<file path="src/rtl/spi_master_pkg.sv">
// spi_master_pkg: frame state encoding and SPI mode decode helpers shared by
// the spi_master block and its clock generator.
package spi_master_pkg;

    typedef enum logic [2:0] {
        ST_IDLE     = 3'd0,
        ST_SETUP    = 3'd1,
        ST_TRANSFER = 3'd2,
        ST_HOLD     = 3'd3,
        ST_DONE     = 3'd4
    } spi_state_e;

    // Clock polarity: idle level of sclk.
    function automatic logic mode_cpol(input logic [1:0] mode);
        return mode[1];
    endfunction

    // Clock phase: 0 samples on the leading edge, 1 samples on the trailing edge.
    function automatic logic mode_cpha(input logic [1:0] mode);
        return mode[0];
    endfunction

endpackage

</file>
<file path="src/rtl/spi_clk_gen.sv">
// spi_clk_gen: counts clk cycles per sclk half-period, toggles sclk while a
// transfer is running and flags the leading/trailing sclk edges.
module spi_clk_gen #(
    parameter int   CLK_DIV = 4,
    parameter logic CPOL    = 1'b0
) (
    input  logic clk,
    input  logic rst_n,
    input  logic count_en,
    input  logic toggle_en,
    output logic sclk,
    output logic tick,
    output logic lead,
    output logic trail
);

    localparam int            CW       = $clog2(CLK_DIV);
    localparam logic [CW-1:0] CNT_LAST = CW'(CLK_DIV - 1);

    logic [CW-1:0] clk_counter_r;
    logic          sclk_r;
    logic          wrap_s;

    assign wrap_s = count_en && (clk_counter_r == CNT_LAST);
    assign tick   = wrap_s;
    // The edge type is known from the level sclk is about to leave.
    assign lead   = wrap_s && toggle_en && (sclk_r == CPOL);
    assign trail  = wrap_s && toggle_en && (sclk_r != CPOL);
    assign sclk   = sclk_r;

    // Half-period counter; sclk toggles on every wrap during a transfer
    always_ff @(posedge clk) begin
        if (!rst_n) begin
            clk_counter_r <= {CW{1'b0}};
            sclk_r        <= CPOL;
        end else if (!count_en) begin
            clk_counter_r <= {CW{1'b0}};
            sclk_r        <= CPOL;
        end else begin
            clk_counter_r <= wrap_s ? {CW{1'b0}} : (clk_counter_r + CW'(1'b1));
            if (wrap_s && toggle_en) begin
                sclk_r <= ~sclk_r;
            end
        end
    end

endmodule

</file>
<file path="src/rtl/spi_master.sv">
// spi_master: one DATA_WIDTH-bit full-duplex SPI frame per start edge, MSB first.
// Frame-complete interrupt is generated only when SPI_MASTER_IRQ_EN is defined.
module spi_master
    import spi_master_pkg::*;
#(
    parameter int MODE       = 0,
    parameter int DATA_WIDTH = 16,
    parameter int NUM_SLAVES = 1,
    parameter int CLK_DIV    = 4,
    parameter int SS_INDEX   = 0
) (
    input  logic                  clk,
    input  logic                  rst_n,
    input  logic                  start_tx,
    input  logic                  start_rx,
    input  logic [DATA_WIDTH-1:0] tx_data,
    output logic [DATA_WIDTH-1:0] rx_data,
    output logic                  busy,
    output logic                  sclk,
    output logic                  mosi,
    input  logic                  miso,
    output logic [NUM_SLAVES-1:0] ss_n,
    output logic                  irq
);

    localparam logic CPOL = mode_cpol(2'(MODE));
    localparam logic CPHA = mode_cpha(2'(MODE));
    localparam int   BW   = $clog2(DATA_WIDTH + 1);

    localparam logic [BW-1:0]         LAST_IDX  = BW'(DATA_WIDTH - 1);
    localparam logic [BW-1:0]         FULL_CNT  = BW'(DATA_WIDTH);
    localparam logic [NUM_SLAVES-1:0] SS_IDLE   = {NUM_SLAVES{1'b1}};
    localparam logic [NUM_SLAVES-1:0] SS_ACTIVE = SS_IDLE & ~(NUM_SLAVES'(1'b1) << SS_INDEX);

    spi_state_e state_r;
    spi_state_e state_next_s;

    logic                  tx_prev_r;
    logic                  rx_prev_r;
    logic                  tx_rise_s;
    logic                  rx_rise_s;
    logic                  start_s;
    logic [DATA_WIDTH-1:0] tx_sh_r;
    logic [DATA_WIDTH-1:0] rx_sh_r;
    logic [BW-1:0]         bit_cnt_r;
    logic                  mosi_r;
    logic                  busy_r;
    logic [NUM_SLAVES-1:0] ss_n_r;
    logic [DATA_WIDTH-1:0] rx_data_r;
    logic                  sclk_s;
    logic                  tick_s;
    logic                  lead_s;
    logic                  trail_s;
    logic                  sample_s;
    logic                  shift_s;
    logic                  last_s;
    logic                  count_en_s;
    logic                  toggle_en_s;
    logic                  in_frame_next_s;

    assign tx_rise_s = start_tx & ~tx_prev_r;
    assign rx_rise_s = start_rx & ~rx_prev_r;
    assign start_s   = (state_r == ST_IDLE) && (tx_rise_s || rx_rise_s);

    assign count_en_s  = (state_r == ST_SETUP) || (state_r == ST_TRANSFER) || (state_r == ST_HOLD);
    assign toggle_en_s = (state_r == ST_TRANSFER);

    // With CPHA=1 the MSB is already on mosi, so the first leading edge must not shift.
    assign sample_s = CPHA ? trail_s : lead_s;
    assign shift_s  = CPHA ? (lead_s && (bit_cnt_r != {BW{1'b0}})) : trail_s;
    assign last_s   = trail_s && (bit_cnt_r == (CPHA ? LAST_IDX : FULL_CNT));

    assign in_frame_next_s = (state_next_s == ST_SETUP) ||
                             (state_next_s == ST_TRANSFER) ||
                             (state_next_s == ST_HOLD);

    spi_clk_gen #(
        .CLK_DIV (CLK_DIV),
        .CPOL    (CPOL)
    ) u_clk_gen (
        .clk       (clk),
        .rst_n     (rst_n),
        .count_en  (count_en_s),
        .toggle_en (toggle_en_s),
        .sclk      (sclk_s),
        .tick      (tick_s),
        .lead      (lead_s),
        .trail     (trail_s)
    );

    // Frame state register
    always_ff @(posedge clk) begin
        if (!rst_n) begin
            state_r <= ST_IDLE;
        end else begin
            state_r <= state_next_s;
        end
    end

    // Next-state decode
    always_comb begin
        state_next_s = state_r;
        case (state_r)
            ST_IDLE: begin
                if (start_s) state_next_s = ST_SETUP;
                else         state_next_s = ST_IDLE;
            end
            ST_SETUP: begin
                if (tick_s) state_next_s = ST_TRANSFER;
                else        state_next_s = ST_SETUP;
            end
            ST_TRANSFER: begin
                if (last_s) state_next_s = ST_HOLD;
                else        state_next_s = ST_TRANSFER;
            end
            ST_HOLD: begin
                if (tick_s) state_next_s = ST_DONE;
                else        state_next_s = ST_HOLD;
            end
            ST_DONE: state_next_s = ST_IDLE;
            default: state_next_s = ST_IDLE;
        endcase
    end

    // Start edge history, shift registers, bit counter and serial output
    always_ff @(posedge clk) begin
        if (!rst_n) begin
            tx_prev_r <= 1'b0;
            rx_prev_r <= 1'b0;
            tx_sh_r   <= {DATA_WIDTH{1'b0}};
            rx_sh_r   <= {DATA_WIDTH{1'b0}};
            bit_cnt_r <= {BW{1'b0}};
            mosi_r    <= 1'b0;
        end else begin
            tx_prev_r <= start_tx;
            rx_prev_r <= start_rx;
            if (start_s) begin
                tx_sh_r   <= tx_rise_s ? tx_data : {DATA_WIDTH{1'b0}};
                mosi_r    <= tx_rise_s & tx_data[DATA_WIDTH-1];
                rx_sh_r   <= {DATA_WIDTH{1'b0}};
                bit_cnt_r <= {BW{1'b0}};
            end else if (state_r == ST_TRANSFER) begin
                if (sample_s) begin
                    rx_sh_r   <= {rx_sh_r[DATA_WIDTH-2:0], miso};
                    bit_cnt_r <= bit_cnt_r + BW'(1'b1);
                end
                if (shift_s) begin
                    tx_sh_r <= tx_sh_r << 1'b1;
                    mosi_r  <= tx_sh_r[DATA_WIDTH-2];
                end
            end else if (state_r == ST_DONE) begin
                mosi_r <= 1'b0;
            end
        end
    end

    // Status, slave select and received word, all registered from the upcoming state
    always_ff @(posedge clk) begin
        if (!rst_n) begin
            busy_r    <= 1'b0;
            ss_n_r    <= SS_IDLE;
            rx_data_r <= {DATA_WIDTH{1'b0}};
        end else begin
            busy_r <= (state_next_s != ST_IDLE);
            ss_n_r <= in_frame_next_s ? SS_ACTIVE : SS_IDLE;
            if ((state_r == ST_HOLD) && (state_next_s == ST_DONE)) begin
                rx_data_r <= rx_sh_r;
            end
        end
    end

`ifdef SPI_MASTER_IRQ_EN
    logic irq_r;

    // One-cycle pulse coinciding with the DONE state
    always_ff @(posedge clk) begin
        if (!rst_n) begin
            irq_r <= 1'b0;
        end else begin
            irq_r <= (state_next_s == ST_DONE);
        end
    end

    assign irq = irq_r;
`else
    assign irq = 1'b0;
`endif

    assign rx_data = rx_data_r;
    assign busy    = busy_r;
    assign sclk    = sclk_s;
    assign mosi    = mosi_r;
    assign ss_n    = ss_n_r;

endmodule

</file>
<file path="config.mk">
export PLATFORM = asap7
export DESIGN_NAME = spi_master
export DESIGN_NICKNAME = d
export VERILOG_FILES = /design/src/rtl/spi_master_pkg.sv /design/src/rtl/spi_clk_gen.sv /design/src/rtl/spi_master.sv
export SDC_FILE = /design/constraint.sdc
export NUM_CORES = 1
export LEC_CHECK = 0
export ABC_AREA = 1
export BUFFER_PORTS_ARGS = -buffer_cell BUFx2_ASAP7_75t_R
export CAP_MARGIN = 20
export CORE_ASPECT_RATIO = 0.75
export CORE_UTILIZATION = 55
export CORNER = BC
export CTS_CLUSTER_SIZE = 20
export DETAILED_ROUTE_END_ITERATION = 8
export GPL_ROUTABILITY_DRIVEN = 0
export PLACE_DENSITY = 0.78
export SYNTH_ARGS = -nofsm -noshare
export SYNTH_HDL_FRONTEND = slang
export SYNTH_SLANG_ARGS = --single-unit
export TNS_END_PERCENT = 5
</file>
<file path="constraint.sdc">
# times in ps, capacitances in fF
create_clock -name clk -period 240 [get_ports clk]
set_clock_uncertainty 10 [all_clocks]
set_input_delay 24 -clock clk [delete_from_list [all_inputs] [get_ports clk]]
set_output_delay 24 -clock clk [all_outputs]
set_load 2 [all_outputs]
</file>
==> results of run 1 <==
cell families after synthesis:
logic type | after synthesis
compound gates | 111
xor+xnor | 2
buf+inv | 84
flops | 63
other cells | 1
simple gates | 91
layout make-up:
type | instances | area (um2) | area share, %
sequential | 63 | 18.4 | 35.6
clock inverter | 2 | 0.146 | 0.283
multi-input combinational | 204 | 21.2 | 41.2
tap | 56 | 1.63 | 3.16
clock buffer | 14 | 1.27 | 2.46
tie | 1 | 0.0437 | 0.0848
timing repair buffer | 76 | 5.93 | 11.5
inverter | 65 | 2.96 | 5.74
through the flow:
stage	hold WS [ps]	std cells	setup WS, ps
after floorplan	17.0	352	36.3
after global placement	27.9	440	26.1
after detailed placement	29.0	440	22.1
after CTS	2.38	481	16.8
after global routing	2.73	481	6.27
final	4.09	481	14.5
synthesized netlist by cell type (all sizes together):
master	count	area [um2]
BUF	19	1.87
TIELO	1	0.0437
OA21	19	1.94
AND3	5	0.437
OAI21	32	3.73
XOR2	2	0.321
NAND2	36	3.32
AND2	7	0.612
INV	65	2.96
DFFHQN	63	18.4
AOI21	42	4.90
NAND3	3	0.612
AO21	18	1.57
NOR2	40	3.79
power breakdown:
part	switching [mW]	total, mW	internal (mW)
clock	0.139	0.251	0.112
combinational	0.0962	0.160	0.0638
sequential	0.00600	0.420	0.414
state kept, by name, summed over array words and instances (netlist names), 2 cells and up:
register,cells
rx_sh_r,16
u_clk_gen.clk_counter_r,2
bit_cnt_r,5
tx_sh_r,15
state_r,3
rx_data,16
cells in the final DEF, fill, tap and decap left out:
cell and count:
BUFx3 7, TIELOx1 1, NAND2x2 3, AOI21x1 42, INVx3 2, NAND3x2 1, INVx1 61, AND3x1 5
NOR2x2 5, NAND2x1 33, DFFHQNx1 63, AO21x1 18, INVx6 1, OA21x2 19, INVx2 3, AND2x2 7
NAND3x1 2, OAI21x1 32, BUFx6f 4, XOR2x2 2, BUFx2 76, BUFx12 1, NOR2x1 35, BUFx4f 2
how the worst max path moves through the flow:
stage | start | end | slack, ps | cells after the start
final | state_r[0] | tx_sh_r[0] | 14 | 8
after global routing | state_r[0] | tx_sh_r[0] | 6 | 8
after CTS | state_r[0] | tx_sh_r[0] | 17 | 8
after detailed placement | state_r[0] | rx_sh_r[12] | 22 | 7
after global placement | state_r[0] | rx_sh_r[12] | 26 | 7
after floorplan | state_r[0] | tx_sh_r[12] | 36 | 8
worst max-delay path: cells and delay by family (launching register included):
family / cells / cell delay [ps]
AO/OA/AOI/OAI: 1 / 9
buffers and inverters: 2 / 36
flip-flops: 1 / 56
AND/OR/NAND/NOR: 5 / 98
per-layer routing:
metal	track usage (%)	vias up	wire, um
M7	0	-	0
M6	0	0	0
M5	2.27	0	24
M4	3.27	35	53
M3	12.4	98	287
M2	16.7	1407	272
M1	-	1227	-
==> results by stage, run 1 <==
Synthesis:
- The sequential fraction of the synthesis area is 41.3%.
- The fraction of the mapped netlist area in compound gates is 27.3%.
- After synthesis, the largest family of logic cells by area is compound AO/OA/AOI/OAI gates.
- The total standard cell area after synthesis is about 44 um2.
- The number of different library cells used by synthesis comes to 22.
- The average cell area after synthesis is ~0.13 um2.
- The area share of xor/xnor cells in the synthesized design is less than 1%.
- Summing the areas of all fa, ha and maj instances in the mapped netlist gives 0% of the synthesized area.
- Summing the areas of all and, or, nand and nor instances in the mapped netlist gives 19.7% of the synthesized area.
- The number of synthesized register bits is 63.
- The cell count after synthesis is 352.
- The net count after synthesis is between 300 and 400.
- For this run, the number of Yosys warnings is 1.

Timing:
- The count of final max-slew check failures came to 0.
- Setup violations remaining at the end of the flow were counted as 0.
- The period utilization is between 90% and 100%.
- The peak clock frequency supported by timing is approximately 4.4 GHz.
- Setup repair after global routing left no endpoint under its margin.
- Setup total negative slack on the finished layout was measured at 0 ps.
- Headroom to the max-slew limit came out at 69.1%.
- The final critical-path required period is about 230 ps.
- The final count of hold timing violations was 0.
- The transition time at the pin with the least slew margin is 98.7 ps.

Worst hold path:
- The path with the worst hold slack has its endpoint at tx_sh_r[13].
- The class of the tightest hold or removal check is in2reg.
- The instance count along the most critical hold path is 6.
- The worst hold path startpoint is tx_data[13].

Final layout:
- The layout cell share with drive strength beyond 1 is 31.3%.
- Relative to the synthesized area, the layout overhead comes to 16.0%.
- The final net count is about 440.
- Cells fill about two thirds of the core in the end.
- After filler insertion, the fill cell instance count of the layout stands at 419.
- The repair_antennas step left the layout with diodes totalling 0.
- The area of all placed cells without fillers is roughly 52 um2.

Routing:
- The via density per instance is 5.75.
- For this block, the initial DRC count from the detailed router was between 50 and 60.
- After detailed routing, the average wire length per cell comes to 1.33 um.
- The number of design rule violations left after detail routing is 0.
- The count of nets left with antenna violations once routing finished came out at 0.
- The via count is 2,767.
- For this block, the routed nets add up to 638 um of wire.
- The first-pass iteration count of the detailed router is 3.

CTS:
- In this run the post-CTS setup repair buffer count came out at 0.
- In this run, post-CTS repair resized a total of 0 instances.
- The quantity of hold-fixing buffers added after cts is 25.
- The later pin in the worst-skew pair is clocked with a latency of between 40 and 50 ps.
- The maximum level of the CTS H-tree is 3.
- The total CTS buffers is 9.
- The clock transition at the registers of the reported paths is 22 ps.
- The clock passes through at most 2 buffers.
- TritonCTS built the clock tree.
- The root cell of the clock tree is BUFx2.
- The clock net in this run drives a total of 63 sinks.

Worst setup path:
- At the worst endpoint, the arrival time is 251 ps.
- The startpoint type of the worst setup path is a register.
- The critical register-to-register path endpoint is tx_sh_r[0].
- The startpoint identified for the worst register-to-register timing path is state_r[0].
- STA puts the critical path data required time at 266 ps.
- The critical path's largest stage delay is about 56 ps.
- The critical path is of the reg2reg type.
- Traced cell by cell, the critical path runs through NAND2x1 -> NOR2x2 -> NAND3x2 -> NAND2x2 -> INVx6 -> NAND2x1 -> AOI21x1 -> BUFx2.
- The worst setup path is captured at a register.
- The largest fanout of any net on the critical path is 15.
- The most numerous cell type found on the critical path is NAND2x1.
- The worst register-to-register path has a setup slack of around 14 ps.
- The slowest cell on the critical path is DFFHQNx1.
- The worst register-to-register path has a depth of 8.

Floorplan:
- In this run the horizontal extent of the chip is around 12 um.
- The floorplan step set the die height to 9.79 um.
- The number of standard-cell rows in the floorplan is 28.
- The die covers 121 um2.
- In this run the standard cell core region covers 78.0 um2.
- The initial utilization of the core area, before any placement, comes to 57.0%.
- The number of primary I/O pins is 42.

Global route:
- The overflow left after global routing is 0.
- The first global-routing pass estimated 1.12 mm of wire.
- The maximum number of pins on one net before global-route repair is 21.
- The global-route usage over all layers is roughly 7.0%.
- The number of global-route vias before repair came to roughly 2,700.

Place:
- Once detailed placement completed, the half-perimeter wirelength came to between 400 and 500 um.
- Once placement finished, the instance area stood at 48.4 um2.
- In this run the tool buffered the top-level ports with 40 buffer cells.

Run status:
- The run finished with clean final reports.

Power:
- Overall power consumption after layout is estimated at approximately 0.83 mW.
- Power spread over the standard cell area amounts to 16,100 nW/um2.
- The worst-case IR drop observed on VDD is 0.00557 V.
- The static power due to leakage is 30.6 nW.

Run:
- The number of max-cap violations is 0.
Note: power is estimated with default switching activity, not from simulation.
==> run 2: changes to the inputs <==
Settings changed: ABC_AREA 1 to default.
==> run 2 against run 1 <==
  * Non-clock buffer count shrank 3
  * Flip-flop and latch count is the same
  * Register-to-register slack gained 24 ps
  * Largest cell class is now flip-flops and latches
  * Combinational power shrank 46%
==> results by stage, run 2 <==
Synthesis:
- The cell count after synthesis is 310 (-12%).
- Yosys instantiated no cell more often than DFFHQNx1.
- The area share of the largest cell type after synthesis was 45.0% (+3.7 points).
- The yosys synthesis warning count is 1 (unchanged).
- The sequential fraction of the synthesis area is 45.0% (+3.7 points).
- The total standard cell area after synthesis is 40.8 um2 (-8.3%).
- Sorting the synthesized cells by area gives the leading types as DFFHQNx1 (45%), OA211x2 (14%), NAND2x1 (7.3%).
- The number of synthesized register bits is 63 (unchanged).
- The share of synthesized flip-flops with an asynchronous set or reset is 0% (unchanged).
- Counting instances in the post-synthesis netlist gives the leading cell types as DFFHQNx1 (63), INVx1 (58), OA211x2 (49), NAND2x1 (34), BUFx2 (23).
- The net count after synthesis is 331 (-11%).
- The cell taking the most area after synthesis is DFFHQNx1.
- In the synthesized netlist the dominant register cell turns out to be DFFHQNx1.
- The count of different cell masters after synthesis is 29 (+32%).
- The average cell area after synthesis came to 0.132 um2 (+4.2%).

Worst hold path:
- The min-delay analysis places its worst path in the category in2reg.

Global route:
- The number of global-route vias before repair was 2,597 (-4.6%).
- The global routing M2 resource utilization is 20.5% (+3.8 points).
- The most crowded layer after global routing is M2.
- The global-route M4 utilization was 4.15% (+0.87 points).
- The global-route usage over all layers is 8.35% (+1.3 points).
- The overflow left after global routing is 0 (unchanged).
- The global routing usage on M3 came to 14.0% (+1.6 points).
- The maximum number of pins on one net before global-route repair is 41 (+95%).
- The wire length of the first global-routing pass is 1.18 mm (+5.3%).

Floorplan:
- The number of standard-cell rows in the floorplan is 27 (-3.6%).
- The die boundary width is 11.9 um (-3.5%).
- The number of primary I/O pins is 42 (unchanged).
- The starting utilization of the core area is 56.6% (-0.40 points).
- The die outline height was 9.46 um (-3.4%).
- The core outline area came to 72.0 um2 (-7.6%).
- The die area is 113 um2 (-6.8%).

CTS:
- The total CTS buffers is 9 (unchanged).
- The count of cells resized by post-cts repair came to 0 (unchanged).
- The source-to-sink clock delay at the later pin of the worst-skew pair is 47 ps (+3 ps).
- The maximum level of the CTS H-tree was 3 (unchanged).
- The root buffer cell chosen for the clock tree is BUFx2.
- The maximum number of buffers from clock root to sink is 2 (unchanged).
- The clock transition at the registers of the reported paths came to 28 ps (+6 ps).
- The post-CTS setup repair buffer count is 0 (unchanged).
- The number of sinks driven by the clock tree is 63 (unchanged).
- The quantity of hold-fixing buffers added after cts was 18 (-28%).
- TritonCTS built the clock tree.

Place:
- The total of buffers placed on input and output ports is 40 (unchanged).
- The pre-CTS setup slack is 41.2 ps (+19.1 ps).
- The sum of net half-perimeters after detailed placement came to 479 um (-0.52%).

Timing:
- The final count of hold timing violations is 0 (unchanged).
- The least setup slack across all paths after layout is 38.1 ps (+23.6 ps).
- The count of final max-slew check failures is 0 (unchanged).
- The transition time at the pin with the least slew margin is 71.6 ps (-27.2 ps).
- The final critical-path required period is 202 ps (-23.6 ps).
- The peak clock frequency supported by timing is 4.95 GHz (+12%).
- The worst max-slew margin expressed relative to the limit came to 77.6% (+8.5 points).
- The count of final setup violators is 0 (unchanged).
- The setup TNS was 0 ps (unchanged).
- Setup repair after global routing left no endpoint under its margin.
- The period utilization was 84.1% (-9.8 points).

Routing:
- The via count is 2,950 (+6.6%).
- The via density per instance is 6.92 (+20%).
- The number of nets still failing antenna checks after routing is 0 (unchanged).
- The detailed router's first-iteration violation count came to 105 (+100%).
- The first-pass iteration count of the detailed router is 4 (+1).
- The final wirelength came to 728 um (+14%).
- The number of design rule violations left after detail routing came to 0 (unchanged).
- The routed wire length per instance is 1.71 um (+29%).

Worst setup path:
- The slowest cell on the critical path is OR4x1.
- The signal on the critical path passes through BUFx3 -> NAND2x2 -> OR4x1 -> OR5x1 -> AO21x2.
- The required time at the worst-slack endpoint is 278 ps (+12 ps).
- The worst setup path is launched from a register.
- The critical path's largest stage delay is 47 ps (-9 ps).
- The critical path arrival is 240 ps (-12 ps).
- By startpoint and endpoint, the worst setup path is classified as reg2reg.
- The largest fanout of any net on the critical path is 9 (-6).
- STA classifies the critical path endpoint as a register.

Final layout:
- The layout cell share with drive strength beyond 1 is 42.2% (+11 points).
- The final net count is 388 (-12%).
- The library cell used most frequently in the layout, excluding fill and tap cells, is BUFx2.
- In the layout the commonest cells are BUFx2 (71), DFFHQNx1 (63), INVx1 (58).
- The number of antenna repair diodes came to 0 (unchanged).
- The synthesis-to-finish area growth is 16.9%.
- The total of fill cells in the finished design came to 356 (-15%).

Power:
- The static power due to leakage is 30.1 nW (-1.5%).
- The power per cell area is 16,200 nW/um2 (+0.84%).
- The largest vdd supply drop is 0.00510 V (-8.3%).

Run status:
- The run finished with clean final reports.

Run:
- The number of max-cap violations is 0 (unchanged).
==> run 2: cell type report <==
type / count / area (um2) / area share [%]
clock buffer: 10 / 0.889 / 1.86
tap: 54 / 1.57 / 3.30
inverter: 58 / 2.54 / 5.32
timing repair buffer: 73 / 5.54 / 11.6
clock inverter: 6 / 1.02 / 2.14
multi-input combinational: 161 / 17.7 / 37.1
sequential: 63 / 18.4 / 38.5
tie: 1 / 0.0437 / 0.0917
==> run 2: where the power goes <==
part           internal (mW)  switching, mW  leakage, nW  total (mW)
combinational         0.0431         0.0436         18.7      0.0867
clock                 0.0995          0.172         1.10       0.272
sequential             0.411        0.00491         10.3       0.416
total                  0.554          0.221         30.1       0.775
==> run 2: cells by family after synthesis <==
kind of cell	synth area share (%)
other	0.107
buffers and inverters	11.5
DFF	45.0
and+or+nand+nor	19.7
AOI/OAI and AO/OA	23.3
xor gates and xnor gates	0.393
==> run 2: stage by stage <==
step | power (mW) | hold slack [ps] | util [%] | instance area [um2] | cells
2_1_floorplan | 0.495 | 17.0 | - | 40.8 | 310
3_3_place_gp | 0.509 | 29.9 | 61.3 | 44.2 | 388
3_5_place_dp | 0.510 | 30.4 | 61.3 | 44.2 | 388
4_1_cts | 0.777 | 0.0689 | 65.8 | 47.4 | 422
5_1_grt | 0.797 | 0.177 | 66.2 | 47.7 | 426
6_report | 0.775 | 2.64 | 66.2 | 47.7 | 426
==> run 2: critical path, delay by kind of cell (launching register included) <==
kind                   cells  cell delay, ps
buffers and inverters      1              23
DFF                        1              45
and+or+nand+nor            3             102
AOI/OAI and AO/OA          1              20
==> run 2: final timing paths <==
| kind | start | to | slack [ps] | depth (start not counted) |
|---|---|---|---|---|
| worst min-delay path | tx_data[0] | tx_sh_r[0] | 3 | 4 |
| worst max-delay path | state_r[2] | bit_cnt_r[4] | 38 | 5 |
| worst max register to register | state_r[2] | bit_cnt_r[4] | 38 | 5 |
| worst min register to register | u_clk_gen.clk_counter_r[0] | u_clk_gen.clk_counter_r[0] | 38 | 1 |
==> run 2: layer usage <==
layer / vias up / share of wire, % / wire length, um
M7: - / 0 / 0
M2: 1524 / 41 / 299
M3: 206 / 42 / 307
M4: 29 / 13 / 97
M5: 0 / 3.4 / 25
M6: 0 / 0 / 0
M1: 1191 / - / -
==> run 3: changes to the inputs <==
Settings changed: CORE_UTILIZATION 55 to 52, PLACE_DENSITY 0.78 to 0.77.
Clock period 240 ps to 170 ps, I/O delays scaled along.
==> run 3 against run 2 <==
  * The flow now finishes with violations (negative setup slack)
  * Global-route usage is 0.23 points lower
  * Critical path type unchanged
  * Register-to-register slack got worse by 51 ps
  * Critical path depth unchanged
  * Highest routed layer unchanged
  * Die area up 4.7%
  * Worst hold slack worse by 0.12 ps
  * Non-clock buffer count grew 24
  * Flip-flop and latch count unchanged
  * Sequential share of layout area down 2.6 points
  * Largest power group unchanged
  * Wire length is 2.1% higher
==> results by stage, run 3 (synthesized netlist as in run 2, its figures left out) <==
Run status:
- The run finished, with violations left.
- The checks that failed: negative setup slack.

Floorplan:
- The die outline height came to 9.67 um (+2.2%).
- The core outline area is 76.7 um2 (+6.5%).
- The die boundary width was 12.2 um (+2.4%).
- The starting utilization of the core area is 53.2% (-3.5 points).
- The die area is 118 um2 (+4.7%).
- The number of primary I/O pins was 42 (unchanged).
- The number of standard-cell rows in the floorplan is 28 (+3.7%).

CTS:
- The TritonCTS clock tree is built.
- The total CTS buffers was 9 (unchanged).
- The root buffer cell chosen for the clock tree is BUFx2.
- The maximum number of buffers from clock root to sink came to 2 (unchanged).
- The source-to-sink clock delay at the later pin of the worst-skew pair came to 47 ps (about the same).
- The number of sinks driven by the clock tree came to 63 (unchanged).
- The clock transition at the registers of the reported paths is 27 ps (about the same).
- The maximum level of the CTS H-tree is 3 (unchanged).

Worst setup path:
- The required time at the worst-slack endpoint was 206 ps (-72 ps).
- The depth of the most critical reg-to-reg path came to 5 (unchanged).
- The top cell family by delay on the critical path is compound AO/OA/AOI/OAI gates.
- The type of destination of the critical path is a register.
- In this run the worst setup path begins at state_r[0].
- The critical path's largest stage delay came to 51 ps (+4 ps).
- The startpoint type of the worst setup path is a register.
- The critical path arrival is 218 ps (-21 ps).
- The combined buffer and inverter count along the critical path is 1 (unchanged).
- The worst setup path is of the reg2reg kind.
- The largest individual stage delay along the critical path comes from the cell DFFHQNx2.
- The slack of the worst reg-to-reg path came to -13 ps (-51 ps).
- The critical register-to-register path endpoint is mosi.
- The launch point of the worst reg-to-reg path is state_r[0].
- Walking the worst path, the cells encountered are BUFx6f -> NAND2x2 -> OR4x2 -> OA211x2 -> OA221x2.
- The largest fanout of any net on the critical path is 4 (-5).

Run:
- The number of max-cap violations was 0 (unchanged).

Timing:
- The transition time at the pin with the least slew margin is 56.3 ps (-15.2 ps).
- The period utilization is 107% (+23 points).
- The peak clock frequency supported by timing is 5.48 GHz (+11%).
- The worst-case hold slack came to 2.52 ps (-0.118 ps).
- The final count of hold timing violations is 0 (unchanged).
- The final critical-path required period came to 183 ps (-19.3 ps).
- The count of final setup violators is 46 (+46).
- Setup repair after global routing could not meet its margin everywhere.
- The setup TNS came to -201 ps (-201 ps).
- The worst max-slew margin expressed relative to the limit is 82.4% (+4.8 points).
- The count of final max-slew check failures is 0 (unchanged).
- The least setup slack across all paths after layout came to -12.6 ps (-50.7 ps).

Global route:
- The global-route M4 utilization is 3.97% (-0.18 points).
- The maximum number of pins on one net before global-route repair came to 38 (-7.3%).
- The number of global-route vias before repair is 2,752 (+6.0%).
- The global-route usage over all layers is 8.12% (-0.23 points).
- The overflow left after global routing is 0 (unchanged).
- The most crowded layer after global routing is M2.
- The global routing M2 resource utilization is 19.1% (-1.5 points).
- The global routing usage on M3 is 14.3% (+0.26 points).
- The wire length of the first global-routing pass is 1.22 mm (+3.3%).

Final layout:
- The total of fill cells in the finished design is 357 (+0.28%).
- The final core area utilization was 66.8% (+0.55 points).
- The area of all placed cells without fillers came to 51.2 um2 (+7.4%).
- The final net count was 413 (+6.4%).
- The final cell count without fillers was 453 (+6.3%).
- The number of antenna repair diodes is 0 (unchanged).
- The commonest non-fill, non-tap cell in the layout is BUFx2.
- Compared with the post-synthesis result, the final layout area differs by 25.5%.
- The layout cell share with drive strength beyond 1 came to 47.6% (+5.4 points).
- The library cells used most frequently in the layout, excluding fill and tap cells, are BUFx2 (74), DFFHQNx1 (61), INVx1 (56).

Place:
- The pre-CTS setup slack is -12.5 ps (-53.7 ps).
- The total of buffers placed on input and output ports is 40 (unchanged).
- The instance count after placement with tap cells included is 406 (+4.6%).
- The standard cell area after detailed placement came to 46.1 um2 (+4.4%).
- The sum of net half-perimeters after detailed placement is 505 um (+5.4%).

Routing:
- The routed wire length per instance came to 1.64 um (-4.0%).
- The via count came to 3,057 (+3.6%).
- The number of nets still failing antenna checks after routing was 0 (unchanged).
- The via density per instance is 6.75 (-2.5%).
- The final wirelength was 743 um (+2.1%).
- The detailed router's first-iteration violation count is 87 (-17%).
- The first-pass iteration count of the detailed router was 4 (unchanged).
- The number of design rule violations left after detail routing is 0 (unchanged).

Worst hold path:
- The instance count along the most critical hold path is 4 (unchanged).
- The capture endpoint of the worst hold path is ss_n.
- The worst hold path begins at rst_n.
- The worst hold path belongs to the class in2reg.

Power:
- The post-route total power is 1.23 mW (+58%).
- The static power due to leakage is 35.0 nW (+16%).
- The largest vdd supply drop is 0.00792 V (+55%).
- The power per cell area was 24,000 nW/um2 (+47%).
## run 3: power by group
part	switching, mW	internal [mW]
Combinational	0.0680	0.0783
Sequential	0.00742	0.581
Clock	0.234	0.259
## run 3: what timing repair did
| action | 4_1_cts | 5_1_grt |
|---|---|---|
| pin swaps | 12 | 31 |
| setup buffers | 4 | 0 |
| setup endpoints to repair | 54 | 56 |
| endpoints found under the hold margin | 24 | 0 |
| gates resized for setup | 9 | 7 |
| gates cloned | 0 | 1 |
| hold buffers | 26 | 0 |
## run 3: final cells by class
| cell class | count | area [um2] | share of cell area (%) |
|---|---|---|---|
| tie cells | 1 | 0.0437 | 0.0854 |
| inverters | 58 | 2.58 | 5.04 |
| repair buffers | 97 | 8.30 | 16.2 |
| well taps | 56 | 1.63 | 3.19 |
| clock buffers | 13 | 1.68 | 3.27 |
| multi-input cells | 162 | 18.3 | 35.7 |
| clock inverters | 3 | 0.335 | 0.655 |
| flip-flops and latches | 63 | 18.4 | 35.9 |
## run 3: routing by layer
layer | vias up | wire length [um]
M1 | 1242 | -
M2 | 1583 | 299
M3 | 202 | 325
M4 | 30 | 89
M5 | 0 | 29
M6 | 0 | 0
M7 | - | 0
## run 3: worst register-to-register path: stages, from the launching register on
cell and delay [ps]:
DFFHQNx2 51, BUFx6f 16, NAND2x2 8, OR4x2 41, OA211x2 31, OA221x2 26
## run 3: how the worst max path moves through the flow
stage          cells after the start            to
2_1_floorplan                      6  bit_cnt_r[4]
3_3_place_gp                       5  bit_cnt_r[3]
3_5_place_dp                       5  bit_cnt_r[3]
4_1_cts                            4   tx_sh_r[11]
5_1_grt                            5          mosi
6_report                           5          mosi
